<file path="config.mk">
export PLATFORM = asap7
export DESIGN_NAME = mem_access_ctrl
export DESIGN_NICKNAME = d
export VERILOG_FILES = /design/src/rtl/riscv_pkg.sv /design/src/rtl/lsu_align.sv /design/src/rtl/mem_access_ctrl.sv
export SDC_FILE = /design/constraint.sdc
export NUM_CORES = 1
export LEC_CHECK = 0
export BUFFER_PORTS_ARGS = -buffer_cell BUFx2_ASAP7_75t_R
export CAP_MARGIN = 25
export CORE_MARGIN = 1
export CORE_UTILIZATION = 35
export CORNER = BC
export CTS_BUF_LIST = BUFx8_ASAP7_75t_R
export DETAILED_ROUTE_END_ITERATION = 8
export GPL_ROUTABILITY_DRIVEN = 0
export PLACE_DENSITY_LB_ADDON = 0.15
export SYNTH_ARGS = -nofsm -noshare
export SYNTH_HDL_FRONTEND = slang
export SYNTH_HIERARCHICAL = 1
export SYNTH_MINIMUM_KEEP_SIZE = 0
export SYNTH_SLANG_ARGS = --single-unit
export TNS_END_PERCENT = 20
</file>
<file path="constraint.sdc">
# times in ps, capacitances in fF
create_clock -name clk -period 220 [get_ports clk]
set_clock_uncertainty 5 [all_clocks]
set_input_delay 11 -clock clk [delete_from_list [all_inputs] [get_ports clk]]
set_output_delay 11 -clock clk [all_outputs]
set_load 5 [all_outputs]
</file>
<file path="src/rtl/riscv_pkg.sv">
// Shared definitions for the MEM-stage access path: funct3 encodings and sequencer state.
package riscv_pkg;

  localparam logic [2:0] F3_LB  = 3'b000;
  localparam logic [2:0] F3_LH  = 3'b001;
  localparam logic [2:0] F3_LW  = 3'b010;
  localparam logic [2:0] F3_LBU = 3'b100;
  localparam logic [2:0] F3_LHU = 3'b101;
  localparam logic [2:0] F3_SB  = 3'b000;
  localparam logic [2:0] F3_SH  = 3'b001;
  localparam logic [2:0] F3_SW  = 3'b010;

  localparam int NUM_LANES = 4;
  localparam int VEC_W     = 8;

  typedef enum logic [1:0] {IDLE, BUSY} mac_state_t;

  // funct3[1:0] encodes size: 00 byte, 01 half, 1x word
  function automatic logic misalign(input logic [1:0] sz, input logic [1:0] off);
    return sz[1] ? (off != 2'b00) : (sz[0] & off[0]);
  endfunction

endpackage

</file>
<file path="src/rtl/lsu_align.sv">
// Combinational lane steering: byte enables, store replication, load lane select + extension.
module lsu_align
  import riscv_pkg::*;
(
  input  logic [2:0]  funct3,
  input  logic [1:0]  off,
  input  logic [31:0] wd,
  input  logic [31:0] rdata,
  output logic [3:0]  be,
  output logic [31:0] wdata,
  output logic [31:0] rdata_ext,
  output logic        misal
);

  logic [1:0]  sz;
  logic [31:0] sh;

  assign sz    = funct3[1:0];
  assign misal = misalign(sz, off);

  always_comb begin
    be = 4'b1111;
    case (sz)
      2'b00:   be = 4'b0001 << off;
      2'b01:   be = 4'b0011 << off;
      default: be = 4'b1111;
    endcase
  end

  for (genvar i = 0; i < NUM_LANES; i++) begin : g_lane
    assign wdata[VEC_W*i +: VEC_W] =
      (sz == 2'b00) ? wd[7:0] :
      (sz == 2'b01) ? wd[VEC_W*(i%2) +: VEC_W] :
                      wd[VEC_W*i +: VEC_W];
  end

  assign sh = rdata >> {off, 3'b000};

  always_comb begin
    rdata_ext = rdata;
    case (funct3)
      F3_LB:   rdata_ext = {{24{sh[7]}}, sh[7:0]};
      F3_LBU:  rdata_ext = {24'b0, sh[7:0]};
      F3_LH:   rdata_ext = {{16{sh[15]}}, sh[15:0]};
      F3_LHU:  rdata_ext = {16'b0, sh[15:0]};
      default: rdata_ext = rdata;
    endcase
  end

endmodule

</file>
<file path="src/rtl/mem_access_ctrl.sv">
// MEM-stage sequencer: one req/ready handshake per load/store, stalls the pipe while
// memory is busy, and turns misaligned or timed-out accesses into a WB bubble.
module mem_access_ctrl
  import riscv_pkg::*;
#(
  parameter int TIMEOUT = 255,
  parameter int CNT_W   = 8
) (
  input  logic        clk,
  input  logic        reset,
  input  logic        memreadM,
  input  logic        memwriteM,
  input  logic [2:0]  funct3M,
  input  logic [31:0] aluresultM,
  input  logic [31:0] writedataM,
  output logic        mem_req,
  output logic        mem_we,
  output logic [31:0] mem_addr,
  output logic [3:0]  mem_be,
  output logic [31:0] mem_wdata,
  input  logic        mem_ready,
  input  logic [31:0] mem_rdata,
  output logic [31:0] readdataM,
  output logic        stallM,
  output logic        flushW,
  output logic        misaligned,
  output logic        bus_err
);

  localparam logic [CNT_W-1:0] TO = CNT_W'(TIMEOUT);

  mac_state_t       state_q, state_d;
  logic [CNT_W-1:0] cnt_q, cnt_d;
  logic             access, is_load, abort;
  logic [3:0]       be;
  logic [31:0]      wdata, rdata_ext;
  logic             misal;

  lsu_align u_align (
    .funct3    (funct3M),
    .off       (aluresultM[1:0]),
    .wd        (writedataM),
    .rdata     (mem_rdata),
    .be        (be),
    .wdata     (wdata),
    .rdata_ext (rdata_ext),
    .misal     (misal)
  );

  // A new access is never started in a reset cycle
  assign access  = (memreadM | memwriteM) & reset;
  assign is_load = memreadM & ~memwriteM;

  always_ff @(posedge clk) begin
    if (!reset) begin
      state_q <= IDLE;
      cnt_q   <= '0;
    end else begin
      state_q <= state_d;
      cnt_q   <= cnt_d;
    end
  end

  always_comb begin
    state_d    = state_q;
    cnt_d      = cnt_q;
    mem_req    = 1'b0;
    misaligned = 1'b0;
    bus_err    = 1'b0;
    flushW     = 1'b0;
    abort      = 1'b0;
    case (state_q)
      IDLE: begin
        if (access) begin
          if (misal) begin
            misaligned = 1'b1;
            flushW     = 1'b1;
          end else begin
            mem_req = 1'b1;
            if (!mem_ready) begin
              state_d = BUSY;
              cnt_d   = CNT_W'(1);
            end
          end
        end
      end
      BUSY: begin
        mem_req = 1'b1;
        if (mem_ready) begin
          state_d = IDLE;
          cnt_d   = '0;
        end else if (cnt_q == TO) begin
          mem_req = 1'b0;
          abort   = 1'b1;
          bus_err = 1'b1;
          flushW  = 1'b1;
          state_d = IDLE;
          cnt_d   = '0;
        end else begin
          cnt_d = cnt_q + 1'b1;
        end
      end
      default: begin
        state_d = IDLE;
        cnt_d   = '0;
      end
    endcase
  end

  assign stallM    = mem_req & ~mem_ready & ~abort;
  // Bus side idles at zero whenever no request is outstanding
  assign mem_we    = mem_req & memwriteM;
  assign mem_addr  = mem_req ? {aluresultM[31:2], 2'b00} : 32'h0;
  assign mem_be    = mem_req ? be : 4'b0000;
  assign mem_wdata = mem_we ? wdata : 32'h0;
  assign readdataM = (mem_req & mem_ready & is_load) ? rdata_ext : 32'h0;

endmodule

</file>
==> results of run 1 <==
## flip-flops by register name (all words and copies together) (netlist names)
register,cells
cnt_q,8
state_q,1
## worst max-delay path by stage
stage          startpoint            end  slack [ps]  cells after the start
4_1_cts          cnt_q[3]  mem_wdata[23]          -9                      6
3_3_place_gp     cnt_q[3]        mem_req          14                      5
5_1_grt          cnt_q[2]   mem_wdata[2]         -15                      6
3_5_place_dp     cnt_q[3]        mem_req          12                      5
6_report         cnt_q[2]  mem_wdata[16]         -10                      6
2_1_floorplan    cnt_q[0]   mem_addr[10]          19                      5
## metrics by stage
step / power, mW / instance area [µm²]
3_3_place_gp: 0.369 / 53.7
4_1_cts: 0.487 / 59.5
5_1_grt: 0.504 / 60.1
3_5_place_dp: 0.370 / 53.7
6_report: 0.488 / 60.1
2_1_floorplan: 0.284 / 38.2
## cells in the mapped netlist, drive strengths merged
cell type | n | area share
OA22 | 20 | 0.077
BUF | 47 | 0.098
NAND3 | 1 | 0.0042
OA31 | 1 | 0.0057
OA211 | 7 | 0.021
OR4 | 4 | 0.011
DFFHQN | 9 | 0.069
AOI21 | 1 | 0.0031
AOI211 | 2 | 0.0092
AND4 | 2 | 0.0054
OR3 | 8 | 0.018
OAI21 | 7 | 0.021
NAND2 | 4 | 0.0092
INV | 13 | 0.016
AND2 | 113 | 0.27
TIELO | 1 | 0.0011
OA21 | 15 | 0.040
AND3 | 44 | 0.10
AO21 | 71 | 0.17
OR2 | 5 | 0.011
AO22 | 7 | 0.024
OR5 | 1 | 0.0031
NOR2 | 4 | 0.0092
## kinds of logic (layout without fill, tap and decap cells)
logic type / count (synthesis) / after routing / synth area share
flip-flops: 9 / 9 / 0.0689
buffers and inverters: 60 / 257 / 0.113
AO/OA/AOI/OAI: 131 / 131 / 0.369
other: 1 / 2 / 0.00115
AND/OR/NAND/NOR: 186 / 186 / 0.448
## per-layer routing
layer,vias to the layer above,share of wire
M7,-,0
M6,0,0
M5,0,0.088
M4,123,0.11
M3,300,0.44
M2,2193,0.36
M1,1729,-
## critical path, cell delays in order (launching register included)
cell      delay (ps)
DFFHQNx1          37
OR5x1             37
OR4x1             32
AND3x4            26
BUFx6f            18
AND2x2            15
BUFx6f            14
## report_power, final
part	leakage, nW	total [mW]	internal, mW	switching [mW]
Clock	0.473	0.0868	0.0625	0.0243
Combinational	45.7	0.338	0.180	0.158
Sequential	1.48	0.0640	0.0633	0.000752
Total	47.7	0.488	0.305	0.183
## cell type report
type	count	area (µm²)	share of cell area
repair buffers	240	21.9	0.365
well taps	76	2.22	0.0369
multi-input cells	317	32.0	0.534
clock buffers	3	0.525	0.00874
tie cells	2	0.0875	0.00146
inverters	13	0.598	0.00995
clock inverters	1	0.0437	0.000728
flip-flops and latches	9	2.62	0.0437
## timing repair
| action | in CTS | in global routing |
|---|---|---|
| setup buffers | 5 | 1 |
| pin swaps | 32 | 9 |
| hold buffers | 1 | 0 |
| setup endpoints to repair | 71 | 71 |
| hold endpoints to repair | 4 | 0 |
| resized for setup | 167 | 9 |
| cloned | 5 | 0 |
==> out/qor.yml, run 1 <==
grt_max_degree: 37
required_ps: 204
finalHoldViolations: 0
grt_use_m3: 0.184
yosys_warnings: 33
cts_num_sinks: 9
ys_ff_latch: 9
most-common-layout-cells: "BUFx2 (137), AND2x2 (89), AO21x1 (60)"
setup.worst_path.class: "reg -> out"
hp-start: "reset"
relSlewSlack: 0.783
maxSlewViolCount: 0
die-height_um: 12.4
vias: 4345
finalCriticalPeriod_ps: 230
globalRouteTotalUtil: 0.0950
io_pins: 210
rows: 38
syn-mean-instance-area_um2: 0.0985
synthToLayoutAreaGrowth_pct: 57.6
r2r-end: "state_q[0]"
die_x_um: 12.4
drt-total-wl_mm: 1.26
fillers: 646
r2r_cells: 6
busiest_layer: "M2"
io_buffer_count: 207
ff2ff_setup_slack_ps: 37
grt_pass1_wl_mm: 1.96
design.die.area_um2: 155
syn_area_um2: 38.1
r2r_start: "cnt_q[2]"
initial_utilization: 0.358
post-dp-hpwl_mm: 1.01
core_um2: 106
post-route-util: 0.565
insertedDiodeCount: 0
ys_seq_area_frac: 0.0689
m2_length_um: 454
fmax_mhz: 4350
drive_above_1_share: 0.716
layoutNonFillerInstCount: 661
drcViolationCount: 0
cp.arrival_ps: 214
hold-path-endpoint: "cnt_q[7]"
final_nets: 690
antenna_left: 0
worstPathMaxFanout: 7
holdWs_ps: 8.25
tns_ps: -420
gr-total-overflow: 0
insertion_delay_ps: 32
m2_usage: 0.205
cap_violations: 0
period_share: 1.05
cts-buffers-inserted: 3
violations: "setup timing"
cts.reportedPaths.clkPinSlew_ps: 8
cts_root_buf: "BUFx8"
yosysUniqueCellTypes: 30
drt_iter0_drc: 76
use_m4: 0.0353
wl_m4_um: 141
setup_slack_ps: -10.1
cts_max_level: 1
cp-start-kind: "flop"
drtPass1Iterations: 2
final_common_cell: "BUFx2"
viasPerCell: 6.57
rsz0062_at_grt: "true"
post-place-ws_ps: 12.0
m3WireLength_um: 557
worst_pin_slew_ps: 69.4
p_leak_nw: 47.7
synthCells: 387
clockBufferDepth: 2
hold_path_depth: 4
min_path_type: "in -> reg"
status: "finished with violations"
wl_per_cell_um: 1.91
worst_setup_path_end_kind: "primary output"
cts_tree: "done"
finalSetupViolations: 69
ir_drop_v: 0.00473
grt_pass1_vias: 4258
power_density_mw_per_mm2: 8130
placed_cells: 645
(Power assumes the default switching activity.)
==> run 2, diff against run 1 <==
Settings changed: CELL_PAD_IN_SITES_DETAIL_PLACEMENT from default to 1, CELL_PAD_IN_SITES_GLOBAL_PLACEMENT from default to 1, CORE_UTILIZATION 35 to 30.
==> out/qor.yml, run 2 (synthesis gave the netlist of run 1 again) <==
ir_drop_v: 0.00525  # +11%
design.die.area_um2: 176  # +14%
p_leak_nw: 39.5  # -17%
drt_iter0_drc: 74  # -2.6%
drive_above_1_share: 0.715  # -0.00171
cts_root_buf: "BUFx8"
cp.arrival_ps: 219  # +5 ps
cp-start-kind: "flop"
cts_tree: "done"
top_layer: "M5"
cts_num_sinks: 9  # unchanged
io_buffer_count: 207  # unchanged
worst_setup_path_end_kind: "primary output"
power_density_mw_per_mm2: 8350  # +2.7%
cap_violations: 0  # unchanged
setup.worst_path.class: "reg -> out"
tns_ps: -515  # -94.9 ps
wl_per_cell_um: 2.14  # +12%
fin_area_um2: 55.3  # -7.9%
top_register: "cnt_q"
period_share: 1.07  # +0.0245
drtPass1Iterations: 4  # +2
post-place-ws_ps: 13.4  # +1.40 ps
relSlewSlack: 0.763  # -0.0205
insertion_delay_ps: 32  # about the same
cts.reportedPaths.clkPinSlew_ps: 8  # about the same
min_path_type: "in -> reg"
fmax_mhz: 4250  # -2.3%
finalHoldViolations: 0  # unchanged
rsz0062_at_grt: "true"
insertedDiodeCount: 0  # unchanged
wl_m4_um: 156  # +11%
grt_pass1_vias: 4318  # +1.4%
io_pins: 210  # unchanged
gr-total-overflow: 0  # unchanged
synthToLayoutAreaGrowth_pct: 45.1
viasPerCell: 6.42  # -2.3%
grt_max_degree: 38  # +2.7%
worstPathMaxFanout: 37  # +30
status: "finished with violations"
finalSetupViolations: 70  # +1.4%
required_ps: 204  # about the same
m2_length_um: 562  # +24%
drcViolationCount: 0  # unchanged
globalRouteTotalUtil: 0.0932  # -0.00180
maxSlewViolCount: 0  # unchanged
drt-total-wl_mm: 1.41  # +12%
violations: "setup timing"
die-height_um: 13.3  # +6.7%
largest_registers: "cnt_q (8), state_q (1)"
largest_reg_flops: 8  # unchanged
vias: 4238  # -2.5%
placed_cells: 651  # +0.93%
most-common-layout-cells: "BUFx2 (202), AND2x2 (102), AO21x1 (60)"
antenna_left: 0  # unchanged
cts_max_level: 1  # unchanged
rows: 41  # +7.9%
cts-buffers-inserted: 3  # unchanged
clockBufferDepth: 2  # unchanged
core_um2: 124  # +17%
die_x_um: 13.3  # +6.7%
grt_pass1_wl_mm: 2.18  # +12%
initial_utilization: 0.307  # -0.0518
m3WireLength_um: 602  # +8.1%
layoutNonFillerInstCount: 660  # -0.15%
finalCriticalPeriod_ps: 235  # +5.40 ps
setup_slack_ps: -15.5  # -5.40 ps
final_common_cell: "BUFx2"
worst_pin_slew_ps: 75.9  # +6.56 ps
post-dp-hpwl_mm: 1.17  # +17%
holdWs_ps: 9.10  # +0.850 ps
place_area_um2: 53.9  # +0.33%
final_nets: 683  # -1.0%
[run 2: cell types whose count changed in the layout (fill, tap and decap cells not counted), moves of 3 or more]
cell,before,now
BUFx6f,41,4
AND2x2,89,102
AND2x4,24,11
BUFx12f,3,0
BUFx3,59,25
BUFx2,137,202
[run 2: path summary, 6_finish.rpt]
kind | from | cells past startpoint | slack, ps | end
worst min-delay path | reset | 4 | 9 | cnt_q[7]
worst min register to register | cnt_q[7] | 2 | 43 | cnt_q[7]
worst max register to register | cnt_q[4] | 5 | 41 | state_q[0]
worst max-delay path | cnt_q[4] | 6 | -15 | flushW
[run 2: layer usage]
| layer | global-route usage | vias to the layer above |
|---|---|---|
| M7 | 0 | - |
| M6 | 0 | 0 |
| M5 | 0.0361 | 0 |
| M4 | 0.0427 | 87 |
| M3 | 0.173 | 298 |
| M2 | 0.205 | 2138 |
| M1 | - | 1715 |
[run 2: worst max-delay path: stages (launching register included)]
cell      delay [ps]
DFFHQNx1          38
OR5x1             37
OR4x1             30
BUFx5             27
INVx2             11
OR2x2             15
BUFx2             19
[run 2: area by class of cell]
type                            instances  area [µm²]
Tie cell                                2      0.0875
Multi-Input combinational cell        317        31.2
Sequential cell                         9        2.64
Fill cell                             966        69.1
Timing Repair Buffer                  233        17.8
Clock inverter                          1      0.0437
Clock buffer                            3       0.525
Inverter                               13       0.598
Tap cell                               82        2.39
[run 2: power breakdown]
group          leakage (nW)  total (mW)  switching [mW]  internal (mW)
sequential             1.53      0.0643        0.000969         0.0633
clock                 0.473      0.0879          0.0254         0.0625
combinational          37.5       0.310           0.153          0.157
[run 2: per-stage QoR]
stage                     power (mW)   util
after floorplan                0.284      -
after global placement         0.370  0.433
after detailed placement       0.372  0.433
after CTS                      0.462  0.442
after global routing           0.478  0.445
final                          0.462  0.445
[run 2: timing repair]
item / in CTS / in global routing
hold endpoints to repair: 4 / 0
setup buffers: 2 / 1
hold buffers: 1 / 0
pin swaps: 0 / 1
gates resized for setup: 12 / 6
setup endpoints to repair: 71 / 94
gates cloned: 0 / 1
